==> src/rtl/param_reg_pipe.sv <==
// param_reg_pipe: byte-merging shadow register feeding a DEPTH-stage valid/ready pipeline with flush.
module param_reg_pipe #(
  parameter int WIDTH = 32,
  parameter int DEPTH = 2,
  parameter logic [WIDTH-1:0] RST_VAL = '0,
  localparam int LANES = (WIDTH + 7) / 8,
  localparam int OW = $clog2(DEPTH + 1)
) (
  input  logic             clk,
  input  logic             reset,
  input  logic             flush,
  input  logic             in_valid,
  output logic             in_ready,
  input  logic [WIDTH-1:0] in_data,
  input  logic [LANES-1:0] in_be,
  output logic             out_valid,
  input  logic             out_ready,
  output logic [WIDTH-1:0] out_data,
  output logic [OW-1:0]    occupancy
);
  logic [DEPTH-1:0] v_q, v_d, rdy;
  logic [WIDTH-1:0] data_q [DEPTH];
  logic [WIDTH-1:0] data_d [DEPTH];
  logic [WIDTH-1:0] shadow_q, shadow_d, merged;
  logic acc;
  // a stage is ready unless it and every stage after it are full and the consumer stalls
  for (genvar g = 0; g < DEPTH; g++) begin : g_rdy
    assign rdy[g] = out_ready | ~&v_q[DEPTH-1:g];
  end
  for (genvar g = 0; g < WIDTH; g++) begin : g_mrg
    assign merged[g] = in_be[g/8] ? in_data[g] : shadow_q[g];
  end
  assign in_ready  = rdy[0] & ~flush & ~reset;
  assign acc       = in_valid & in_ready;
  assign out_valid = v_q[DEPTH-1];
  assign out_data  = data_q[DEPTH-1];
  always_comb begin
    shadow_d  = acc ? merged : shadow_q;
    v_d       = v_q;
    data_d    = data_q;
    v_d[0]    = ~flush & (rdy[0] ? acc : v_q[0]);
    data_d[0] = acc ? merged : data_q[0];
    for (int i = 1; i < DEPTH; i++) begin
      v_d[i]    = ~flush & (rdy[i] ? v_q[i-1] : v_q[i]);
      data_d[i] = (rdy[i] & v_q[i-1]) ? data_q[i-1] : data_q[i];
    end
  end
  always_comb begin
    occupancy = '0;
    for (int i = 0; i < DEPTH; i++) occupancy = occupancy + OW'(v_q[i]);
  end
  always_ff @(posedge clk or posedge reset) begin
    if (reset) begin
      v_q      <= '0;
      shadow_q <= RST_VAL;
      data_q   <= '{default: RST_VAL};
    end else begin
      v_q      <= v_d;
      shadow_q <= shadow_d;
      data_q   <= data_d;
    end
  end
endmodule

==> config.mk <==
export PLATFORM = asap7
export DESIGN_NAME = param_reg_pipe
export DESIGN_NICKNAME = d
export VERILOG_FILES = /design/src/rtl/param_reg_pipe.sv
export SDC_FILE = /design/constraint.sdc
export NUM_CORES = 1
export LEC_CHECK = 0
export BUFFER_PORTS_ARGS = -buffer_cell BUFx2_ASAP7_75t_R
export CAP_MARGIN = 30
export CORE_AREA = 1 1 10.1 10.3
export CORNER = BC
export DETAILED_ROUTE_END_ITERATION = 10
export DIE_AREA = 0 0 11.1 11.3
export GPL_TIMING_DRIVEN = 1
export PLACE_DENSITY_LB_ADDON = 0.1
export SKIP_CTS_REPAIR_TIMING = 1
export SYNTH_ARGS = -nofsm -noshare
export SYNTH_HDL_FRONTEND = slang
export SYNTH_SLANG_ARGS = --single-unit
export TNS_END_PERCENT = 1
==> constraint.sdc <==
# times in ps, capacitances in fF
create_clock -name clk -period 430 [get_ports clk]
set_input_delay 86 -clock clk [delete_from_list [all_inputs] [get_ports clk]]
set_output_delay 86 -clock clk [all_outputs]
set_load 10 [all_outputs]
==> flow_metrics.env, run 1 <==
export IMPL_area_growth_pct=18.2
export IMPL_wl_m2_um=305
export IMPL_cp_start_kind="flip-flop"
export IMPL_critPathRequiredTime_ps=344
export IMPL_drt_pass1_iter_count=4
export IMPL_die_area_um2=125
export IMPL_r2r_setup_slack_ps=183
export IMPL_intPower_w=0.000426
export IMPL_period_minus_slack_ps=285
export IMPL_dp_hpwl_um=576
export IMPL_setup_violations=0
export IMPL_drive_gt1_frac=0.388
export IMPL_drt_iter0_drc=72
export IMPL_cts_sinks=66
export IMPL_synth_cell_types=19
export IMPL_grt_pass1_wl_mm=1.38
export IMPL_rsz0062_at_grt="no"
export IMPL_seqPwrFrac=0.418
export IMPL_die_w_um=11.1
export IMPL_fin_skew_ps=4.10
export IMPL_synth_area_um2=46.7
export IMPL_min_path_type="reg -> reg"
export IMPL_grt_ovfl_total=0
export IMPL_path_max_fanout=6
export IMPL_clock_path_buffers=2
export IMPL_numPortBuffers=76
export IMPL_crit_type="reg -> out"
export IMPL_wl_m3_um=420
export IMPL_fmax_mhz=3510
export IMPL_cp_top_family="flip-flops"
export IMPL_ant_nets=0
export IMPL_grt_pass1_vias=3008
export IMPL_cpPeakStageDelay_ps=70
export IMPL_cp_arrival_ps=199
export IMPL_ys_seq_area_frac=0.536
export IMPL_holdPathStages=2
export IMPL_p_sw_w=0.000245
export IMPL_powerDensity_nw_per_um2=12200
export IMPL_crit_path_end_kind="output port"
export IMPL_layout_common_cells="BUFx2 (88), INVx1 (67), DFFASRHQNx1 (66), TIEHIx1 (66), OA21x2 (65)"
export IMPL_cp_num_buf_inv=1
export IMPL_r2r_cells=3
export IMPL_rows=34
export IMPL_final_common_cell="BUFx2"
export IMPL_cts_buffers=9
export IMPL_relSlewSlack=0.661
export IMPL_timing_rr_end="out_data[13]$_DFFE_PP0P_"
export IMPL_vdd_drop_max_mv=3.31
export IMPL_cts_tree="built"
export IMPL_combPwrFrac=0.356
export IMPL_via_per_inst=6.37
export IMPL_worstReg2RegStart="v_q[1]$_DFF_PP0_"
export IMPL_gp_congestion=0.528
export IMPL_track_usage=0.0863
export IMPL_switching_share=0.365
export IMPL_fin_util=0.663
export IMPL_slowest_stage="DFFASRHQNx1"
export IMPL_wl_m4_um=95
export IMPL_path_clk_slew_ps=24
export IMPL_drc_errors=0
export IMPL_maxCapViolCount=0
export IMPL_fp_dieH_um=11.3
export IMPL_core_um2=83.3
export IMPL_yosys_warnings=1
export IMPL_holdPathEnd="out_data[29]$_DFFE_PP0P_"
export IMPL_syn_inst=332
export IMPL_hold_viol=0
export IMPL_grt_start_max_net_pins=67
export IMPL_hp_start="out_data[29]$_DFFE_PP0P_"
export IMPL_vias=3244
export IMPL_tightest_slew_ps=108
export IMPL_nets=477
export IMPL_p_leak_nw=23.9
export IMPL_status="complete, no violations"
export IMPL_synth_seq_cells=66
export IMPL_finalCritPeriodShare=0.663
export IMPL_slew_violations=0
export IMPL_tns_ps=0
export IMPL_drt_wirelength_per_cell_um=1.71
export IMPL_ioPinCount=77
export IMPL_n_antenna_cell=0
export IMPL_routed_wirelength_um=872
export IMPL_syn_area_per_cell_um2=0.141
export IMPL_clock_latency_ps=45
export IMPL_cp_cell_sequence="OR3x2, AND2x2, BUFx2"
export IMPL_pwr_share_clk=0.226
export IMPL_fill_cells=483
export IMPL_start_util=0.561
export IMPL_cts_root_buf="BUFx2"
export IMPL_htree_num_levels=3
[cell usage after synthesis]
cell type,instances,area share
INVx1,68,0.064
NAND2x1,4,0.0075
NOR2x1,2,0.0037
AO32x1,1,0.0025
DFFASRHQNx1,66,0.54
NOR3x2,1,0.0062
XOR2x2,1,0.0034
OR3x2,1,0.0022
OR4x1,32,0.070
AND2x2,1,0.0019
TIEHIx1,1,0.00094
OR3x1,32,0.060
BUFx6f,2,0.0062
BUFx2,45,0.070
BUFx3,3,0.0056
OA21x2,65,0.14
OR2x2,1,0.0019
AND4x2,4,0.010
NOR2x2,2,0.0062
[layout make-up]
cell class | count | area [µm²] | area share
Tap cell | 68 | 1.98 | 0.0359
Timing Repair Buffer | 78 | 5.95 | 0.108
Inverter | 68 | 2.99 | 0.0542
Clock buffer | 15 | 1.46 | 0.0264
Sequential cell | 66 | 25.0 | 0.453
Tie cell | 66 | 2.89 | 0.0523
Clock inverter | 1 | 0.0729 | 0.00132
Multi-Input combinational cell | 147 | 14.8 | 0.269
[layer usage]
layer  GRT usage  vias to the layer above  part of all wire
M1             -                     1195                 -
M2         0.189                     1752              0.35
M3         0.173                      243              0.48
M4        0.0271                       54              0.11
M5        0.0369                        0             0.058
M6             0                        0                 0
M7             0                        -                 0
[stage by stage]
stage	hold WS (ps)	instances	setup WS, ps	cell area, µm²	power, W
6_report	49.2	509	145	55.2	0.000671
5_1_grt	50.5	509	139	55.2	0.000690
2_1_floorplan	47.6	397	202	49.5	0.000504
3_3_place_gp	48.8	492	165	53.3	0.000523
4_1_cts	49.2	508	144	54.9	0.000673
3_5_place_dp	48.7	492	164	53.3	0.000524
[kinds of logic (layout without fill, tap and decap cells)]
family / after synthesis / in the layout / synth area share
compound gates: 66 / 66 / 0.145
other cells: 1 / 66 / 0.000937
simple gates: 80 / 80 / 0.170
flops: 66 / 66 / 0.536
xor+xnor: 1 / 1 / 0.00343
buf+inv: 118 / 162 / 0.146
[sequential cells by signal, summed over array words and instances (netlist names)]
signal	cells
data_q	32
out_data	32
v_q	2
[worst min-delay path, cell delays in order (launching register included)]
cell and delay [ps]:
DFFASRHQNx1 40, INVx1 7, OA21x2 16
[power by group through the flow]
stage	Combinational, W	Sequential [W]	Clock, W
finish	0.000239	0.000280	0.000152
global route	0.000247	0.000282	0.000160
CTS	0.000238	0.000281	0.000154
detailed placement	0.000237	0.000287	0
global placement	0.000236	0.000287	0
floorplan	0.000218	0.000286	0
[worst max-delay path by stage]
stage | cells after the start | end | slack [ps] | start
detailed placement | 4 | in_ready | 164 | out_ready
finish | 3 | in_ready | 145 | v_q[1]$_DFF_PP0_
global placement | 4 | in_ready | 165 | out_ready
floorplan | 2 | in_ready | 202 | out_ready
global route | 3 | in_ready | 139 | v_q[1]$_DFF_PP0_
CTS | 3 | in_ready | 144 | v_q[1]$_DFF_PP0_
(Power assumes the default switching activity.)
==> run 2, diff against run 1 <==
ABC_AREA = 1   (was default)
CORE_AREA = 1 1 10.9 11.1   (was 1 1 10.1 10.3)
DIE_AREA = 0 0 11.9 12.1   (was 0 0 11.1 11.3)
clock period = 292 ps   (was 430 ps; I/O delays follow)
==> run 2 against run 1 <==
Combinational power is 87% higher. Sequential share of layout area fell by 4.7 points. Largest power group is now combinational cells. Clock power increased by 54%. First-iteration DRC count grew 15%. Non-clock buffer count up 3. Sequential power grew 48%. Synthesized area rose by 15%.
==> flow_metrics.env, run 2 <==
export IMPL_status="complete, no violations"
export IMPL_p_sw_w=0.000458
export IMPL_clock_latency_ps=45
export IMPL_layout_common_cells="BUFx2 (85), INVx1 (67), DFFASRHQNx1 (66), TIEHIx1 (66), NOR2x1 (33)"
export IMPL_rows=37
export IMPL_cts_root_buf="BUFx2"
export IMPL_slew_violations=0
export IMPL_synthTopCellsByCount="INVx1 (67), DFFASRHQNx1 (66), BUFx2 (35), NOR2x1 (33)"
export IMPL_cpPeakStageDelay_ps=58
export IMPL_critPathRequiredTime_ps=234
export IMPL_fp_dieH_um=12.1
export IMPL_vdd_drop_max_mv=4.57
export IMPL_cp_num_buf_inv=1
export IMPL_ys_seq_area_frac=0.465
export IMPL_hp_start="flush"
export IMPL_relSlewSlack=0.674
export IMPL_placed_area_um2=60.0
export IMPL_intPower_w=0.000636
export IMPL_vias=3108
export IMPL_fin_skew_ps=2.83
export IMPL_synth_most_common_cell="INVx1"
export IMPL_tns_ps=0
export IMPL_crit_path_end_kind="output port"
export IMPL_wl_m4_um=77
export IMPL_holdPathEnd="v_q[0]$_DFF_PP0_"
export IMPL_gp_congestion=0.532
export IMPL_min_path_type="in -> reg"
export IMPL_via_per_inst=5.68
export IMPL_track_usage=0.0753
export IMPL_drt_iter0_drc=83
export IMPL_die_w_um=11.9
export IMPL_synth_cell_types=21
export IMPL_hold_viol=0
export IMPL_routed_wirelength_um=827
export IMPL_dp_hpwl_um=605
export IMPL_r2r_setup_slack_ps=90
export IMPL_cp_top_family="flip-flops"
export IMPL_fmax_mhz=4080
export IMPL_yosysTopAreaCell="DFFASRHQNx1"
export IMPL_fill_cells=572
export IMPL_switching_share=0.419
export IMPL_grt_pass1_vias=3089
export IMPL_seqPwrFrac=0.378
export IMPL_path_clk_slew_ps=22
export IMPL_synth_area_um2=53.9
export IMPL_die_area_um2=144
export IMPL_cp_arrival_ps=187
export IMPL_area_growth_pct=14.4
export IMPL_tightest_slew_ps=104
export IMPL_syn_area_per_cell_um2=0.149
export IMPL_drc_errors=0
export IMPL_ant_nets=0
export IMPL_rsz0062_at_grt="no"
export IMPL_place_ws_ps=51.9
export IMPL_finalCritPeriodShare=0.839
export IMPL_core_um2=98.2
export IMPL_wl_m2_um=291
export IMPL_cts_buffers=9
export IMPL_start_util=0.549
export IMPL_worstReg2RegStart="v_q[1]$_DFF_PP0_"
export IMPL_drt_pass1_iter_count=4
export IMPL_maxCapViolCount=0
export IMPL_grt_start_max_net_pins=65
export IMPL_syn_inst=361
export IMPL_combPwrFrac=0.408
export IMPL_synth_seq_cells=66
export IMPL_synth_flop_cell="DFFASRHQNx1"
export IMPL_cts_tree="built"
export IMPL_nets=510
export IMPL_setup_ws_ps=46.9
export IMPL_n_antenna_cell=0
export IMPL_synthTopCellsByArea="DFFASRHQNx1 (46%), NAND3x1 (9.5%), NAND2x2 (8.1%)"
export IMPL_netlist_area_leader_share=0.465
export IMPL_setup_violations=0
export IMPL_holdPathStages=2
export IMPL_r2r_cells=6
export IMPL_wl_m3_um=409
export IMPL_timing_rr_end="data_q[42]$_DFFE_PP0P_"
export IMPL_powerDensity_nw_per_um2=17800
export IMPL_numPortBuffers=76
export IMPL_period_minus_slack_ps=245
export IMPL_cts_sinks=66
export IMPL_clock_path_buffers=2
export IMPL_fin_hold_ws_ps=17.4
export IMPL_grt_pass1_wl_mm=1.38
export IMPL_cp_start_kind="flip-flop"
export IMPL_final_common_cell="BUFx2"
export IMPL_crit_type="reg -> out"
export IMPL_cp_cell_sequence="NOR2x2, NAND2x2, AND2x2, BUFx2"
export IMPL_ioPinCount=77
export IMPL_final_area_um2=61.6
export IMPL_drive_gt1_frac=0.294
export IMPL_drt_wirelength_per_cell_um=1.51
export IMPL_htree_num_levels=3
export IMPL_pwr_share_clk=0.214
export IMPL_synthArstFlopShare=1.00
export IMPL_slowest_stage="DFFASRHQNx1"
export IMPL_p_leak_nw=27.2
export IMPL_path_max_fanout=4
export IMPL_yosys_warnings=1
export IMPL_grt_ovfl_total=0
[run 2: cell types whose count changed after synthesis, moves of 3 or more]
cell     change
AND4x2       -4
AO21x1      +32
BUFx12f      +3
BUFx2       -10
BUFx3        -3
BUFx6f       +9
INVx2        +6
NAND2x2     +30
NAND3x1     +32
NOR2x1      +31
OA21x2      -64
OAI21x1     +32
OR3x1       -32
OR4x1       -32
[run 2: logic make-up (layout without fill, tap and decap cells)]
| group | Yosys count | in the layout | synth area share |
|---|---|---|---|
| AOI/OAI and AO/OA | 67 | 67 | 0.129 |
| buffers and inverters | 123 | 170 | 0.154 |
| other | 1 | 66 | 0.000812 |
| and+or+nand+nor | 103 | 103 | 0.249 |
| xor gates and xnor gates | 1 | 1 | 0.00298 |
| DFF | 66 | 66 | 0.465 |
[run 2: cell type report]
| cell class | instances | area [µm²] | area share |
|---|---|---|---|
| tie | 66 | 2.89 | 0.0469 |
| timing repair buffer | 81 | 6.09 | 0.0989 |
| clock inverter | 1 | 0.0729 | 0.00118 |
| multi-input combinational | 171 | 20.5 | 0.333 |
| inverter | 74 | 3.35 | 0.0544 |
| sequential | 66 | 25.0 | 0.406 |
| tap | 74 | 2.16 | 0.0350 |
| clock buffer | 14 | 1.53 | 0.0248 |
[run 2: how the worst max path moves through the flow]
stage / end / start / depth (start not counted)
CTS: in_ready / v_q[1]$_DFF_PP0_ / 4
global route: in_ready / v_q[1]$_DFF_PP0_ / 4
global placement: data_q[34]$_DFFE_PP0P_ / reset / 8
floorplan: in_ready / reset / 4
detailed placement: data_q[42]$_DFFE_PP0P_ / reset / 8
finish: in_ready / v_q[1]$_DFF_PP0_ / 4
[run 2: worst register-to-register path, delay by kind of cell (launching register included)]
kind | cells | stage delay (ps)
AOI/OAI and AO/OA | 1 | 16
and+or+nand+nor | 4 | 83
buffers and inverters | 1 | 32
DFF | 1 | 59
[run 2: metal layers]
layer / vias to the layer above / track usage / part of all wire
M4: 57 / 0.0307 / 0.093
M3: 152 / 0.148 / 0.49
M6: 0 / 0 / 0
M2: 1688 / 0.156 / 0.35
M1: 1211 / - / -
M5: 0 / 0.0372 / 0.058
M7: - / 0 / 0
[run 2: per-stage QoR]
step           power (W)   util  cells
2_1_floorplan   0.000839      -    426
3_3_place_gp    0.000867  0.611    532
3_5_place_dp    0.000872  0.611    532
4_1_cts          0.00110  0.628    547
5_1_grt          0.00113  0.628    547
6_report         0.00109  0.628    547
[run 2: power by group through the flow]
stage / combinational, W / sequential (W) / clock (W)
floorplan: 0.000421 / 0.000418 / 0
global placement: 0.000446 / 0.000422 / 0
detailed placement: 0.000449 / 0.000423 / 0
CTS: 0.000450 / 0.000414 / 0.000238
global route: 0.000464 / 0.000418 / 0.000250
finish: 0.000446 / 0.000413 / 0.000234
==> run 3, diff against run 2 <==
CORE_AREA = 1 1 11.4 11.6   (was 1 1 10.9 11.1)
DIE_AREA = 0 0 12.4 12.6   (was 0 0 11.9 12.1)
clock period = 200 ps   (was 292 ps; I/O delays follow)
==> run 3 against run 2 <==
The flow now finishes with violations (setup timing). Setup slack worse by 50 ps. Sequential power grew 46%. Flip-flop and latch count unchanged. Utilization fell by 3.7 points. Final cell count up 2.2%. First-iteration DRC count down 39%. Clock power is 36% higher. Total power grew 44%. Critical endpoint is now occupancy[0]. Clock-buffer cell count grew 1.
==> flow_metrics.env, run 3 (synthesis gave the netlist of run 2 again) <==
export IMPL_grt_pass1_vias=3138
export IMPL_area_growth_pct=16.7
export IMPL_path_max_fanout=3
export IMPL_setup_ws_ps=-3.09
export IMPL_powerDensity_nw_per_um2=25100
export IMPL_seq_area_um2=25.0
export IMPL_holdPathEnd="data_q[38]$_DFFE_PP0P_"
export IMPL_track_usage=0.0694
export IMPL_status="finished, violations left"
export IMPL_violations="setup timing"
export IMPL_vdd_drop_max_mv=9.80
export IMPL_dp_hpwl_um=600
export IMPL_slew_violations=0
export IMPL_maxCapViolCount=0
export IMPL_setup_violations=2
export IMPL_tightest_slew_ps=102
export IMPL_cpPeakStageDelay_ps=56
export IMPL_drt_wirelength_per_cell_um=1.48
export IMPL_cp_arrival_ps=163
export IMPL_rows=38
export IMPL_cp_num_buf_inv=2
export IMPL_start_util=0.506
export IMPL_via_per_inst=5.52
export IMPL_slowest_stage="DFFASRHQNx1"
export IMPL_grt_pass1_wl_mm=1.39
export IMPL_fill_cells=622
export IMPL_drt_iter0_drc=51
export IMPL_r2r_setup_slack_ps=10
export IMPL_fmax_mhz=4920
export IMPL_grt_ovfl_total=0
export IMPL_die_area_um2=156
export IMPL_min_path_type="in -> reg"
export IMPL_n_antenna_cell=0
export IMPL_ant_nets=0
export IMPL_grt_start_max_net_pins=67
export IMPL_drc_errors=0
export IMPL_drt_pass1_iter_count=3
export IMPL_worstReg2RegStart="v_q[1]$_DFF_PP0_"
export IMPL_core_um2=106
export IMPL_clock_path_buffers=2
export IMPL_nets=519
export IMPL_crit_path_end_kind="output port"
export IMPL_cts_buffers=9
export IMPL_r2r_cells=6
export IMPL_hp_start="in_data[6]"
export IMPL_fin_hold_ws_ps=7.46
export IMPL_gp_congestion=0.513
export IMPL_vias=3083
export IMPL_hold_viol=0
export IMPL_htree_num_levels=3
export IMPL_path_clk_slew_ps=24
export IMPL_relSlewSlack=0.681
export IMPL_cp_start_kind="flip-flop"
export IMPL_holdPathStages=3
export IMPL_crit_type="reg -> out"
export IMPL_cts_root_buf="BUFx2"
export IMPL_cp_cell_sequence="BUFx3, XOR2x2, BUFx6f"
export IMPL_die_w_um=12.4
export IMPL_ioPinCount=77
export IMPL_numPortBuffers=76
export IMPL_p_leak_nw=28.9
export IMPL_tns_ps=-5.17
export IMPL_finalCritPeriodShare=1.02
export IMPL_final_common_cell="BUFx2"
export IMPL_multi_input_comb_area_um2=20.6
export IMPL_drive_gt1_frac=0.308
export IMPL_timing_rr_end="data_q[51]$_DFFE_PP0P_"
export IMPL_fin_skew_ps=3.41
export IMPL_routed_wirelength_um=828
export IMPL_period_minus_slack_ps=203
export IMPL_critPathRequiredTime_ps=160
export IMPL_rsz0062_at_grt="yes"
export IMPL_clock_latency_ps=44
export IMPL_cp_top_family="flip-flops"
export IMPL_fp_dieH_um=12.6
export IMPL_cts_tree="built"
export IMPL_cts_sinks=66
export IMPL_layout_common_cells="BUFx2 (86), INVx1 (67), DFFASRHQNx1 (66), TIEHIx1 (66), NOR2x1 (33)"
## run 3: changes by cell type in the layout (fill, tap and decap cells not counted), moves of 2 or more
cell / before / now
INVx4: 0 / 2
INVx3: 2 / 0
BUFx8: 5 / 3
BUFx3: 3 / 7
BUFx6f: 2 / 9
## run 3: cell type report
type / instances / area share
clock buffer: 15 / 0.0223
clock inverter: 1 / 0.00139
inverter: 74 / 0.0536
multi-input combinational: 171 / 0.327
sequential: 66 / 0.398
tap: 76 / 0.0353
tie: 66 / 0.0459
timing repair buffer: 90 / 0.116
## run 3: worst max-delay path by stage
stage / cells past startpoint / startpoint / endpoint / slack (ps)
finish: 3 / v_q[1]$_DFF_PP0_ / occupancy[0] / -3
global route: 3 / v_q[1]$_DFF_PP0_ / occupancy[0] / -10
CTS: 4 / v_q[1]$_DFF_PP0_ / in_ready / -30
detailed placement: 5 / v_q[1]$_DFF_PP0_ / data_q[51]$_DFFE_PP0P_ / 21
global placement: 5 / v_q[1]$_DFF_PP0_ / data_q[51]$_DFFE_PP0P_ / 25
floorplan: 7 / reset / data_q[39]$_DFFE_PP0P_ / 8
## run 3: stage by stage
stage / cells / utilization / setup slack (ps) / total power, W / cell area, µm²
after floorplan: 426 / - / 8.24 / 0.00122 / 56.7
after global placement: 538 / 0.571 / 24.8 / 0.00127 / 60.7
after detailed placement: 538 / 0.571 / 20.8 / 0.00128 / 60.7
after CTS: 554 / 0.585 / -29.8 / 0.00159 / 62.2
after global routing: 559 / 0.591 / -9.81 / 0.00163 / 62.9
final: 559 / 0.591 / -3.09 / 0.00158 / 62.9
## run 3: worst min-delay path: stages
cell     delay (ps)
BUFx2            11
NAND3x1           9
NAND2x1           6
## run 3: routing by layer
metal	GRT usage	wire length (µm)
M2	0.144	302
M3	0.137	405
M4	0.0280	76
M5	0.0341	44
M6	0	0
M7	0	0
## run 3: power breakdown
part / total, W / internal [W] / switching [W]
registers: 0.000604 / 0.000544 / 0.0000603
clock network: 0.000319 / 0.000149 / 0.000171
logic: 0.000656 / 0.000215 / 0.000441
